===== config.mk =====
export PLATFORM = asap7
export DESIGN_NAME = midi_uart_rx_flat
export DESIGN_NICKNAME = d
export VERILOG_FILES = /design/src/rtl/midi_uart_rx_if.sv /design/src/rtl/midi_uart_rx.sv /design/src/flat_wrapper.sv
export SDC_FILE = /design/constraint.sdc
export NUM_CORES = 1
export LEC_CHECK = 0
export BUFFER_PORTS_ARGS = -buffer_cell BUFx4_ASAP7_75t_R
export CAP_MARGIN = 5
export CORE_MARGIN = 1.5
export CORE_UTILIZATION = 33
export CORNER = BC
export DETAILED_ROUTE_END_ITERATION = 10
export PLACE_DENSITY = 0.49
export SLEW_MARGIN = 20
export SYNTH_ARGS = -nofsm -noshare
export SYNTH_HDL_FRONTEND = slang
export SYNTH_SLANG_ARGS = --single-unit

===== constraint.sdc =====
# times in ps, capacitances in fF
create_clock -name clk -period 210 [get_ports clk]
set_input_delay 21 -clock clk [delete_from_list [all_inputs] [get_ports clk]]
set_output_delay 21 -clock clk [all_outputs]
set_load 10 [all_outputs]

===== src/rtl/midi_uart_rx_if.sv =====
// midi_uart_rx_if: line/strobe inputs and byte outputs of the MIDI receiver
// master: drives tick and rx, observes data/valid/frame_err/busy
// slave:  the receiver side
interface midi_uart_rx_if;
  logic       tick;
  logic       rx;
  logic [7:0] data;
  logic       valid;
  logic       frame_err;
  logic       busy;
  modport master(output tick, rx, input data, valid, frame_err, busy);
  modport slave(input tick, rx, output data, valid, frame_err, busy);
endinterface


===== src/rtl/midi_uart_rx.sv =====
// midi_uart_rx: 8N1 LSB-first MIDI serial receiver driven by an oversample strobe
// clk/rst: system clock, synchronous active-high reset
// bus.tick/bus.rx in; bus.data (held byte), bus.valid, bus.frame_err (1-clk pulses), bus.busy out
module midi_uart_rx #(
  parameter int OVERSAMPLE = 16
) (
  input logic          clk,
  input logic          rst,
  midi_uart_rx_if.slave bus
);
  localparam int CW = $clog2(OVERSAMPLE);
  localparam logic [CW-1:0] CNT_MAX = CW'(OVERSAMPLE - 1);
  localparam logic [CW-1:0] CNT_MID = CW'(OVERSAMPLE / 2 - 1);
  typedef enum logic [2:0] {IDLE, START, DATA, STOP, BREAK} state_t;
  state_t        state_q, state_d;
  logic [CW-1:0] cnt_q, cnt_d;
  logic [2:0]    bitn_q, bitn_d;
  logic [7:0]    shift_q, shift_d;
  logic [7:0]    data_q, data_d;
  logic          valid_q, valid_d;
  logic          ferr_q, ferr_d;
  logic [1:0]    sync_q, sync_d;
  logic          rx_s;
  assign rx_s = sync_q[1];
  always_ff @(posedge clk) begin
    if (rst) begin
      state_q <= IDLE;
      cnt_q   <= '0;
      bitn_q  <= '0;
      shift_q <= '0;
      data_q  <= '0;
      valid_q <= 1'b0;
      ferr_q  <= 1'b0;
      sync_q  <= 2'b11;
    end else begin
      state_q <= state_d;
      cnt_q   <= cnt_d;
      bitn_q  <= bitn_d;
      shift_q <= shift_d;
      data_q  <= data_d;
      valid_q <= valid_d;
      ferr_q  <= ferr_d;
      sync_q  <= sync_d;
    end
  end
  always_comb begin
    state_d = state_q;
    cnt_d   = cnt_q;
    bitn_d  = bitn_q;
    shift_d = shift_q;
    data_d  = data_q;
    valid_d = 1'b0;
    ferr_d  = 1'b0;
    sync_d  = {sync_q[0], bus.rx};
    if (bus.tick) begin
      case (state_q)
        IDLE: if (!rx_s) begin
          state_d = START;
          cnt_d   = '0;
        end
        // a line that rises again before the start-bit centre is a glitch
        START: if (rx_s) state_d = IDLE;
        else if (cnt_q == CNT_MID) begin
          state_d = DATA;
          cnt_d   = '0;
          bitn_d  = '0;
        end else cnt_d = cnt_q + CW'(1);
        DATA: if (cnt_q == CNT_MAX) begin
          shift_d = {rx_s, shift_q[7:1]};
          cnt_d   = '0;
          bitn_d  = bitn_q + 3'd1;
          state_d = bitn_q == 3'd7 ? STOP : DATA;
        end else cnt_d = cnt_q + CW'(1);
        // leaving at the stop-bit centre lets a back-to-back start edge be caught
        STOP: if (cnt_q == CNT_MAX) begin
          state_d = rx_s ? IDLE : BREAK;
          data_d  = rx_s ? shift_q : data_q;
          valid_d = rx_s;
          ferr_d  = !rx_s;
          cnt_d   = '0;
        end else cnt_d = cnt_q + CW'(1);
        // wait for the line to rise so a held-low line is not read as 0x00 frames
        BREAK: if (rx_s) state_d = IDLE;
        default: state_d = IDLE;
      endcase
    end
  end
  assign bus.data      = data_q;
  assign bus.valid     = valid_q;
  assign bus.frame_err = ferr_q;
  assign bus.busy      = state_q != IDLE;
endmodule

===== src/flat_wrapper.sv =====
// flat-port wrapper written by rule: the top's interface ports become plain ports
module midi_uart_rx_flat 
#(
  parameter int OVERSAMPLE = 16
)
  (clk, rst, bus_tick, bus_rx, bus_data, bus_valid, bus_frame_err, bus_busy);
  midi_uart_rx_if bus_i ();
  input logic clk;
  input logic rst;
  input wire logic [$bits(bus_i.tick)-1:0] bus_tick;
  input wire logic [$bits(bus_i.rx)-1:0] bus_rx;
  output wire logic [$bits(bus_i.data)-1:0] bus_data;
  output wire logic [$bits(bus_i.valid)-1:0] bus_valid;
  output wire logic [$bits(bus_i.frame_err)-1:0] bus_frame_err;
  output wire logic [$bits(bus_i.busy)-1:0] bus_busy;
  assign bus_i.tick = bus_tick;
  assign bus_i.rx = bus_rx;
  assign bus_data = bus_i.data;
  assign bus_valid = bus_i.valid;
  assign bus_frame_err = bus_i.frame_err;
  assign bus_busy = bus_i.busy;
  midi_uart_rx #(.OVERSAMPLE(OVERSAMPLE)) u_core (.clk(clk), .rst(rst), .bus(bus_i));
endmodule

Word-level counts from Yosys, hierarchy flattened
Index checks and enable logic that the tools add are counted.

cells by class
  $lt $le $gt $ge = 0
  mux-type cells = 18
  reductions and logical operators = 12
  add/sub/neg operators = 2
  shift operators = 0
  bitwise logic cells = 3
  $mul = 0
  eq/ne operators = 14
  div/mod/pow operators = 0

operators with widths
  operator                                       number
  two-way mux 3 bit                              10
  two-way mux 4 bit                              4
  one-hot mux 3 bit (5 select lines)             1
  one-hot mux 4 bit (3 select lines)             1
  != test 2 x 1 -> 1 bit, second input constant  4
  AND reduction 4 bit                            2
  == test 3 x 2 -> 1 bit, second input constant  2
  == test 3 bit, second input constant           2
  one-hot mux 3 bit (2 select lines)             1
  AND reduction 6 bit                            1
  nonzero test 3 bit                             2
  AND reduction 5 bit                            1
  adder 4 x 1 -> 4 bit, second input constant    1
  == test 4 x 3 -> 1 bit, second input constant  1
  == test 4 bit, second input constant           1
  != test 2 bit, second input constant           2
  OR reduction 4 bit                             1
  adder 3 x 1 -> 3 bit, second input constant    1
  == test 3 x 1 -> 1 bit, second input constant  1
  zero test 3 bit                                1
  != test 3 x 1 -> 1 bit, second input constant  1
  NOT 1 bit                                      3
  AND reduction 3 bit                            1
  nonzero test 2 bit                             1
  other kinds (3)                                3

storage, ports and cells
  bits in writable memories = 0
  bits of input ports = 4
  memories = 0
  bits in registers = 30
  bits in latches = 0
  bits in read-only memories = 0
  output and inout bits = 11

Logic depth before layout (Yosys ltp)
Gate-level depths: netlist of the first run.

  word-level depth = 4
  depth in mapped cells = 7
  gate-level depth less buffers = 5

Least setup slack after synthesis of the first run
Ideal clock, no wire load.

  kind = flip-flop to flip-flop
  start = register u_core.state_q[0]
  end = register u_core.data_q[6], in the netlist u_core.bus.data[6]
  path buffers = 2
  data required time = 194.8 ps
  stages on the path, launching flop included = 8
  path slack = 17.2 ps
  arrival = 177.6 ps
  library setup time = 15.2 ps
  path through = DFFHQNx1 -> INVx1 -> NAND2x1 -> OR5x1 -> BUFx6f -> BUFx12f -> NAND2x1 -> OA211x2

between the ends
  longest elaborated chain between the ends = 2

ends and longest elaborated chain
  item                           RTL line            RTL
  start, declared                midi_uart_rx.sv:15  state_t state_q, state_d;
  start signal, assigned         midi_uart_rx.sv:36  state_q <= state_d;
  == test 3 x 2 -> 1 bit         midi_uart_rx.sv:56  case (state_q)
  AND reduction 4 bit (no line)  --
  end signal, assigned           midi_uart_rx.sv:40  data_q <= data_d;
  end, declared                  midi_uart_rx.sv:19  logic [7:0] data_q, data_d;

Every way passes these cells.
A chain may end at the register's enable or synchronous reset.

Final worst setup path of the first run
  start = register u_core.cnt_q[2]
  end = register u_core.data_q[6], in the netlist u_core.bus.data[6]

between the ends
  longest elaborated chain between the ends = 2

ends and longest elaborated chain
  item                           RTL line            RTL
  start, declared                midi_uart_rx.sv:16  logic [CW-1:0] cnt_q, cnt_d;
  start signal, assigned         midi_uart_rx.sv:37  cnt_q <= cnt_d;
  == test 4 bit                  midi_uart_rx.sv:75  STOP: if (cnt_q == CNT_MAX) begin
  AND reduction 4 bit (no line)  --

Every way passes these cells.

==> flow_summary.json, run 1 <==
{
  "core_um2": 62.6,
  "drtPass1Iterations": 3,
  "crit_type": "flop to flop",
  "drt_wl_total_um": 373,
  "ys.flop_type": "DFFHQNx1",
  "wl_m3_um": 186,
  "holdWs_ps": 2.85,
  "syn_avg_cell_area_um2": 0.125,
  "numClockSinks": 30,
  "rsz0062_at_grt": "false",
  "final-max-slew-violation-count": 0,
  "clkTransAtPathRegs_ps": 21,
  "power_mw": 0.399,
  "hold_buffers": 0,
  "synth_comb_area_leader": "simple AND/OR/NAND/NOR gates",
  "ant_nets": 0,
  "gp_congestion": 0.493,
  "fmax_mhz": 5240,
  "final-instance-count-excl-fill": 252,
  "worstPathCellList": "OR4x1 > OR5x1 > BUFx3 > NAND2x1 > OA211x2",
  "dp.cells": 243,
  "gr-total-overflow": 0,
  "fp.dieArea_um2": 122,
  "drt_iter0_drc": 40,
  "p_leak_nw": 16.7,
  "yosysMostFrequentCell": "INVx1",
  "insertion_delay_ps": 36,
  "outcome": "finished, final reports clean",
  "synth_cell_types": 23,
  "skew_ps": 2.31,
  "crit_path_end_kind": "flop",
  "viasPerCell": 5.91,
  "portBuffers": 14,
  "synth_area_um2": 21.4,
  "grt_first_pass_wirelength_um": 608,
  "initial_core_util_pct": 34.2,
  "ios": 15,
  "synthTopCellsByArea": "DFFHQNx1, OA211x2, NAND2x1",
  "synth-simple-area-share_pct": 26.4,
  "post-route-util_pct": 40.1,
  "std_cell_rows": 29,
  "slew_headroom_pct": 74.3,
  "synth_compound_area_share_pct": 21.4,
  "timing.setup.tns_ps": 0,
  "worst_pin_slew_ps": 82.1,
  "drc_errors": 0,
  "synth-xor-area-share_pct": 0,
  "path_buf_inv": 1,
  "yosysTopAreaCell": "DFFHQNx1",
  "grtUsageTotal_pct": 3.80,
  "synth_fp_nets": 175,
  "cts_buffer_depth": 2,
  "grt_max_degree": 20,
  "cpPeakStageDelay_ps": 49,
  "dp.final_hpwl_um": 275,
  "place_ws_ps": 18.9,
  "dpl_cell_area_um2": 24.2,
  "maxCapViolCount": 0,
  "hold_viol": 0,
  "min_period_over_period_pct": 90.9,
  "cpMaxStageDelayCell": "DFFHQNx1",
  "htree_levels": 2,
  "fin_area_um2": 25.1,
  "seq_area_frac_synth_pct": 40.9,
  "cp_max_fo": 17,
  "worst_ep_arrival_time_ps": 221,
  "post_cts_resized": 0,
  "fp.dieW_um": 11.0,
  "critical_path_required_ps": 240,
  "cpLargestDelayFamily": "simple AND/OR/NAND/NOR gates",
  "async_reset_ff_share_pct": 0,
  "netlist_instances": 171,
  "cts_tree": "built",
  "ys_ff_latch": 30,
  "detailroute.via_count": 1490,
  "syn_to_final_growth_pct": 17.3,
  "power_density_nw_per_um2": 15900,
  "fillers": 336,
  "wl_per_cell_um": 1.48,
  "worst_slack_ps": 19.2,
  "post-cts-setup-buffers": 0,
  "setup_violations": 0,
  "drive_above_1_share_pct": 34.0,
  "start_kind": "flop",
  "hold_class": "primary input to flop",
  "finalCriticalPeriod_ps": 191,
  "peakVddDrop_v": 0.00449,
  "numCtsBuffers": 5,
  "yosysTopAreaCellShare_pct": 40.9,
  "wl_m4_um": 25,
  "ys_top_cells_by_count": "INVx1, DFFHQNx1, OA211x2, NAND2x1, OR2x2",
  "wl_m2_um": 153,
  "nNetsFinal": 197,
  "grt_pass1_vias": 1351,
  "antennaDiodeCount": 0,
  "synthAdderAreaFrac_pct": 0,
  "dieHeight_um": 11.0,
  "cts-root-buf": "BUFx2",
  "yosysWarnings": 1
}
-- sequential cells by signal (all words and copies together) (netlist names) --
| signal | count |
|---|---|
| u_core.bus.data | 8 |
| u_core.shift_q | 8 |
| u_core.cnt_q | 4 |
| u_core.bitn_q | 3 |
| u_core.state_q | 3 |
| u_core.sync_q | 2 |
| u_core.bus.frame_err | 1 |
| u_core.bus.valid | 1 |
-- report_power, final --
part,switching (mW),internal (mW)
sequential,0.000680,0.215
clock,0.0765,0.0814
combinational,0.0159,0.00977
-- cell type report --
| type | count | area, um2 | area share (%) |
|---|---|---|---|
| Clock buffer | 8 | 0.787 | 3.14 |
| Inverter | 31 | 1.36 | 5.41 |
| Multi-Input combinational cell | 101 | 10.2 | 40.7 |
| Sequential cell | 30 | 8.75 | 34.9 |
| Tap cell | 58 | 1.69 | 6.74 |
| Timing Repair Buffer | 24 | 2.29 | 9.13 |
-- routing by layer --
| layer | GRT usage (%) | up-vias | share of wire, % |
|---|---|---|---|
| M1 | - | 621 | - |
| M2 | 7.90 | 798 | 41 |
| M3 | 7.54 | 62 | 50 |
| M4 | 1.76 | 9 | 6.7 |
| M5 | 1.28 | 0 | 2.1 |
| M6 | 0 | 0 | 0 |
| M7 | 0 | - | 0 |
-- cell usage in the layout, fill, tap and decap left out --
master | Yosys | final
INVx1 | 31 | 31
DFFHQNx1 | 30 | 30
OA211x2 | 22 | 22
NAND2x1 | 21 | 21
BUFx4 | 0 | 14
OR2x2 | 9 | 9
BUFx3 | 0 | 9
NOR2x1 | 8 | 8
AO21x1 | 7 | 7
BUFx2 | 5 | 7
AOI21x1 | 6 | 6
OR5x1 | 5 | 5
OR3x1 | 4 | 4
OR4x1 | 4 | 4
OAI21x1 | 4 | 4
AND3x1 | 3 | 3
AND5x1 | 2 | 2
AND2x2 | 1 | 1
NOR3x1 | 1 | 1
OR3x4 | 1 | 1
AO32x1 | 1 | 1
AND4x1 | 1 | 1
OA21x2 | 1 | 1
BUFx12 | 0 | 1
BUFx4f | 0 | 1
-- worst register-to-register path, stage by stage (launching register included) --
cell and delay (ps):
DFFHQNx1 49, OR4x1 38, OR5x1 35, BUFx3 25, NAND2x1 17, OA211x2 20
-- cell families after synthesis --
group | Yosys count
DFF | 30
AOI/OAI and AO/OA | 41
and+or+nand+nor | 60
buffers and inverters | 40
-- path summary, 6_finish.rpt --
kind | start | end | slack, ps | cells after the start
setup / recovery | u_core.cnt_q[2] | u_core.bus.data[6] | 19 | 5
hold / removal | rst | u_core.cnt_q[2] | 3 | 2
setup reg to reg | u_core.cnt_q[2] | u_core.bus.data[6] | 19 | 5
hold reg to reg | u_core.sync_q[0] | u_core.sync_q[1] | 31 | 1
Note: power is estimated with default switching activity, not from simulation.
==> inputs of run 2 (changes only) <==
--- a/config.mk
+++ b/config.mk
@@ -5,6 +5,7 @@
 export SDC_FILE = /design/constraint.sdc
 export NUM_CORES = 1
 export LEC_CHECK = 0
+export ABC_AREA = 1
 export BUFFER_PORTS_ARGS = -buffer_cell BUFx4_ASAP7_75t_R
 export CAP_MARGIN = 5
 export CORE_MARGIN = 1.5
==> constraint.sdc (replaced) <==
# times in ps, capacitances in fF
create_clock -name clk -period 190 [get_ports clk]
set_input_delay 19 -clock clk [delete_from_list [all_inputs] [get_ports clk]]
set_output_delay 19 -clock clk [all_outputs]
set_load 10 [all_outputs]
==> run 2 against run 1 <==
Effect of this change: via count up 6.2%; first-iteration DRC count is 18% lower; synthesized cell count up 16%; largest cell class unchanged; largest power group is now the clock network.
==> flow_summary.json, run 2 <==
{
  "outcome": "finished, final reports clean",
  "rsz0062_at_grt": "false",
  "antennaDiodeCount": 0,
  "cts_tree": "built",
  "power_density_nw_per_um2": 17900,
  "worst_pin_slew_ps": 52.0,
  "portBuffers": 14,
  "worst_ep_arrival_time_ps": 164,
  "cts_buffer_depth": 2,
  "p_sw_share_pct": 22.8,
  "drive_above_1_share_pct": 29.1,
  "grt_max_degree": 17,
  "synthTopCellsByArea": "DFFHQNx1, AOI21x1, NAND2x1",
  "cts-root-buf": "BUFx2",
  "synth_cell_types": 23,
  "ios": 15,
  "core_um2": 71.4,
  "yosysMostFrequentCell": "INVx1",
  "clockPowerShare_pct": 46.7,
  "p_int_mw": 0.405,
  "p_leak_nw": 18.8,
  "detailroute.via_count": 1583,
  "final_common_cell": "INVx1",
  "hold_class": "primary input to flop",
  "finalCriticalPeriod_ps": 183,
  "netlist_instances": 199,
  "grt_first_pass_wirelength_um": 721,
  "insertion_delay_ps": 38,
  "cp_max_fo": 4,
  "std_cell_rows": 31,
  "skew_ps": 3.55,
  "async_reset_ff_share_pct": 0,
  "yosysWarnings": 1,
  "post-route-util_pct": 40.9,
  "fp.dieArea_um2": 134,
  "clkTransAtPathRegs_ps": 24,
  "holdWs_ps": 7.13,
  "gp_congestion": 0.527,
  "syn_to_final_growth_pct": 19.9,
  "hold_viol": 0,
  "seq_area_frac_synth_pct": 35.9,
  "dp.final_hpwl_um": 332,
  "dp.cells": 276,
  "drc_errors": 0,
  "htree_levels": 2,
  "p_sw_mw": 0.119,
  "critical_path_required_ps": 171,
  "start_kind": "flop",
  "timing.setup.tns_ps": 0,
  "ys_ff_latch": 30,
  "min_period_over_period_pct": 96.1,
  "ant_nets": 0,
  "crit_type": "flop to output pin",
  "drt_wl_total_um": 443,
  "final-instance-count-excl-fill": 289,
  "nNetsFinal": 230,
  "drtPass1Iterations": 2,
  "dieHeight_um": 11.6,
  "comb_power_share_pct": 7.6,
  "setup_violations": 0,
  "final-max-slew-violation-count": 0,
  "grtUsageTotal_pct": 4.22,
  "fp.dieW_um": 11.6,
  "p_seq_share_pct": 45.7,
  "synth_area_um2": 24.3,
  "initial_core_util_pct": 34.1,
  "viasPerCell": 5.48,
  "yosysTopAreaCellShare_pct": 35.9,
  "maxCapViolCount": 0,
  "ys_top_cells_by_count": "INVx1, DFFHQNx1, AOI21x1, NAND2x1, NOR2x1",
  "syn_avg_cell_area_um2": 0.122,
  "crit_path_end_kind": "output pin",
  "peakVddDrop_v": 0.00413,
  "fmax_mhz": 5480,
  "gr-total-overflow": 0,
  "yosysTopAreaCell": "DFFHQNx1",
  "ys.flop_type": "DFFHQNx1",
  "mostFrequentLayoutCells": "INVx1, DFFHQNx1, AOI21x1, NAND2x1, NOR2x1",
  "numClockSinks": 30,
  "grt_pass1_vias": 1509,
  "drt_iter0_drc": 33,
  "synth_fp_nets": 203,
  "slew_headroom_pct": 83.7,
  "numCtsBuffers": 5,
  "wl_per_cell_um": 1.53
}
run 2: changes by cell type in the layout (fill, tap and decap cells not counted), sizes merged, moves of 5 or more:
cell,change
OR2,-8
OR5,-5
AO21,+5
OA211,-22
NOR2,+9
INV,+6
OA21,+10
AOI21,+18
OR3,-5
NAND3,+7
run 2: power by group through the flow:
| stage | Combinational, mW | Sequential, mW | Clock [mW] |
|---|---|---|---|
| after floorplan | 0.0308 | 0.249 | 0 |
| after global placement | 0.0373 | 0.249 | 0 |
| after detailed placement | 0.0371 | 0.249 | 0 |
| after CTS | 0.0381 | 0.240 | 0.248 |
| after global routing | 0.0414 | 0.240 | 0.256 |
| final | 0.0396 | 0.240 | 0.245 |
run 2: cell type report:
type	count	area (um2)
clock buffer	8	1.15
timing repair buffer	28	2.74
inverter	37	1.74
tap	62	1.81
multi-input combinational	124	13.0
sequential	30	8.78
fill	376	42.2
run 2: kinds of logic (layout without fill, tap and decap cells):
group / Yosys count / after routing / synth area share, %
buffers and inverters: 45 / 73 / 10.7
XOR/XNOR: 1 / 1 / 0.659
flip-flops: 30 / 30 / 35.9
AND/OR/NAND/NOR: 68 / 68 / 28.4
AO/OA/AOI/OAI: 55 / 55 / 24.3
run 2: final timing paths:
path              depth (start not counted)                 end  slack [ps]         startpoint
setup / recovery                          4            bus_busy           7  u_core.state_q[2]
hold / removal                            3  u_core.bus.data[7]           7                rst
setup reg to reg                          7  u_core.bus.data[2]          12  u_core.state_q[2]
hold reg to reg                           1    u_core.sync_q[1]          31   u_core.sync_q[0]
run 2: layer usage:
layer  track usage (%)  wire length (um)  up-vias
M3                7.31               190       47
M6                   0                 0        0
M2                10.3               212      833
M1                   -                 -      690
M5                1.68                16        0
M7                   0                 0        -
M4                1.51                23       13
run 2: stage by stage:
| stage | total power [mW] | setup WS [ps] | cell area, um2 |
|---|---|---|---|
| after floorplan | 0.280 | 15.5 | 24.3 |
| after global placement | 0.287 | 10.1 | 27.6 |
| after detailed placement | 0.287 | 10.5 | 27.6 |
| after CTS | 0.525 | 1.12 | 28.9 |
| after global routing | 0.537 | 1.41 | 29.2 |
| final | 0.524 | 7.46 | 29.2 |
run 2: worst max-delay path, stage by stage, from the launching register on:
cell and delay, ps:
DFFHQNx2 53, NAND2x2 18, NOR2x1 10, INVx1 14
BUFx4 29
run 2: repair_timing:
action                                 4_1_cts  5_1_grt
setup endpoints to repair                    1        1
resized for setup                            1        1
hold buffers                                 2        0
endpoints found under the hold margin        7        0
setup buffers                                0        3
==> inputs of run 3 (changes only) <==
==> constraint.sdc (replaced) <==
# times in ps, capacitances in fF
create_clock -name clk -period 240 [get_ports clk]
set_input_delay 24 -clock clk [delete_from_list [all_inputs] [get_ports clk]]
set_output_delay 24 -clock clk [all_outputs]
set_load 10 [all_outputs]
==> run 3 against run 2 <==
Effect of this change: via count is 4.2% lower; register-to-register slack better by 36 ps; clock skew is 0.058 ps higher; utilization is 1.6 points lower; critical path type unchanged; highest routed layer unchanged.
==> flow_summary.json, run 3 (same netlist as run 2, synthesis figures left out) <==
{
  "outcome": "finished, final reports clean",
  "crit_path_end_kind": "output pin",
  "final_common_cell": "INVx1",
  "initial_core_util_pct": 34.1,
  "worst_pin_slew_ps": 62.4,
  "grt_max_degree": 24,
  "cpPeakStageDelay_ps": 63,
  "path_buf_inv": 3,
  "start_kind": "flop",
  "ant_nets": 0,
  "hold_class": "primary input to flop",
  "drt_iter0_drc": 28,
  "cts_tree": "built",
  "p_seq_share_pct": 46.2,
  "cp_max_fo": 6,
  "min_period_over_period_pct": 82.7,
  "drive_above_1_share_pct": 24.2,
  "gp_congestion": 0.512,
  "core_um2": 71.4,
  "power_density_nw_per_um2": 14600,
  "wl_m3_um": 194,
  "fp.dieArea_um2": 134,
  "wl_m4_um": 17,
  "clkTransAtPathRegs_ps": 22,
  "cpMaxStageDelayCell": "DFFHQNx1",
  "p_int_mw": 0.318,
  "cts_buffer_depth": 2,
  "wl_m2_um": 190,
  "critical_path_required_ps": 216,
  "fp.dieW_um": 11.6,
  "nNetsFinal": 218,
  "setup_violations": 0,
  "hold_viol": 0,
  "grt_pass1_vias": 1427,
  "cts-root-buf": "BUFx2",
  "insertion_delay_ps": 38,
  "p_sw_share_pct": 22.5,
  "gr-total-overflow": 0,
  "p_leak_nw": 17.0,
  "viasPerCell": 5.48,
  "ios": 15,
  "antennaDiodeCount": 0,
  "skew_ps": 3.60,
  "grt_first_pass_wirelength_um": 686,
  "peakVddDrop_v": 0.00271,
  "finalCriticalPeriod_ps": 198,
  "mostFrequentLayoutCells": "INVx1, DFFHQNx1, AOI21x1, NAND2x1, NOR2x1",
  "std_cell_rows": 31,
  "syn_to_final_growth_pct": 15.1,
  "post_cts_resized": 0,
  "numClockSinks": 30,
  "final-max-slew-violation-count": 0,
  "worst_ep_arrival_time_ps": 174,
  "numCtsBuffers": 5,
  "comb_power_share_pct": 6.9,
  "clockPowerShare_pct": 46.9,
  "post-cts-setup-buffers": 0,
  "rsz0062_at_grt": "false",
  "fmax_mhz": 5040,
  "grtUsageTotal_pct": 4.00,
  "detailroute.via_count": 1517,
  "cpLargestDelayFamily": "flip-flops",
  "slew_headroom_pct": 80.5,
  "portBuffers": 14,
  "maxCapViolCount": 0,
  "drtPass1Iterations": 2,
  "wl_per_cell_um": 1.51,
  "timing.setup.tns_ps": 0,
  "htree_levels": 2,
  "drc_errors": 0,
  "worstPathCellList": "INVx4 > NOR2x1 > INVx1 > BUFx4",
  "dieHeight_um": 11.6,
  "power_mw": 0.411,
  "crit_type": "flop to output pin",
  "drt_wl_total_um": 417,
  "p_sw_mw": 0.0922,
  "hold_buffers": 0,
  "dp.final_hpwl_um": 315
}
-- run 3: cell types whose count changed in the layout (fill, tap and decap cells not counted) --
| cell | previous run | this run |
|---|---|---|
| BUFx6f | 2 | 0 |
| DFFHQNx1 | 28 | 30 |
| BUFx3 | 10 | 2 |
| BUFx2 | 7 | 5 |
| DFFHQNx2 | 2 | 0 |
-- run 3: final timing paths --
check                                        from            endpoint  slack, ps  cells past startpoint
worst min register to register   u_core.sync_q[0]    u_core.sync_q[1]         31                      1
worst max-delay path            u_core.state_q[1]            bus_busy         42                      4
worst max register to register    u_core.cnt_q[1]  u_core.bus.data[4]         48                      6
worst min-delay path                       bus_rx    u_core.sync_q[0]          4                      2
-- run 3: worst reg2reg max path, stage by stage (launching register included) --
cell,delay [ps]
DFFHQNx1,51
NOR2x2,20
NAND2x2,14
NOR2x2,22
INVx1,30
OR4x1,33
AOI21x1,10
-- run 3: per-layer routing --
metal | part of all wire [%] | up-vias | global-route usage [%]
M2 | 46 | 802 | 9.51
M6 | 0 | 0 | 0
M4 | 4.1 | 12 | 1.18
M5 | 3.4 | 0 | 1.49
M1 | - | 666 | -
M3 | 47 | 37 | 7.33
M7 | 0 | - | 0
-- run 3: cell type report --
class	instances	area (um2)
fill	384	43.4
clock buffer	8	1.15
tap	62	1.81
inverter	37	1.74
timing repair buffer	16	1.60
sequential	30	8.75
multi-input combinational	124	13.0
-- run 3: power by group through the flow --
stage | sequential, mW | combinational (mW) | clock (mW)
finish | 0.190 | 0.0284 | 0.192
global route | 0.190 | 0.0300 | 0.201
CTS | 0.190 | 0.0286 | 0.196
detailed placement | 0.198 | 0.0286 | 0
global placement | 0.197 | 0.0287 | 0
floorplan | 0.197 | 0.0244 | 0
-- run 3: stage by stage --
stage / utilization, % / hold slack, ps / instances / setup WS (ps) / area, um2
6_report: 39.3 / 4.07 / 277 / 41.6 / 28.0
5_1_grt: 39.3 / 1.87 / 277 / 33.7 / 28.0
4_1_cts: 39.3 / 3.11 / 277 / 39.5 / 28.0
3_5_place_dp: 37.6 / 30.8 / 269 / 52.4 / 26.9
3_3_place_gp: 37.6 / 30.6 / 269 / 52.6 / 26.9
2_1_floorplan: - / 28.6 / 199 / 65.5 / 24.3
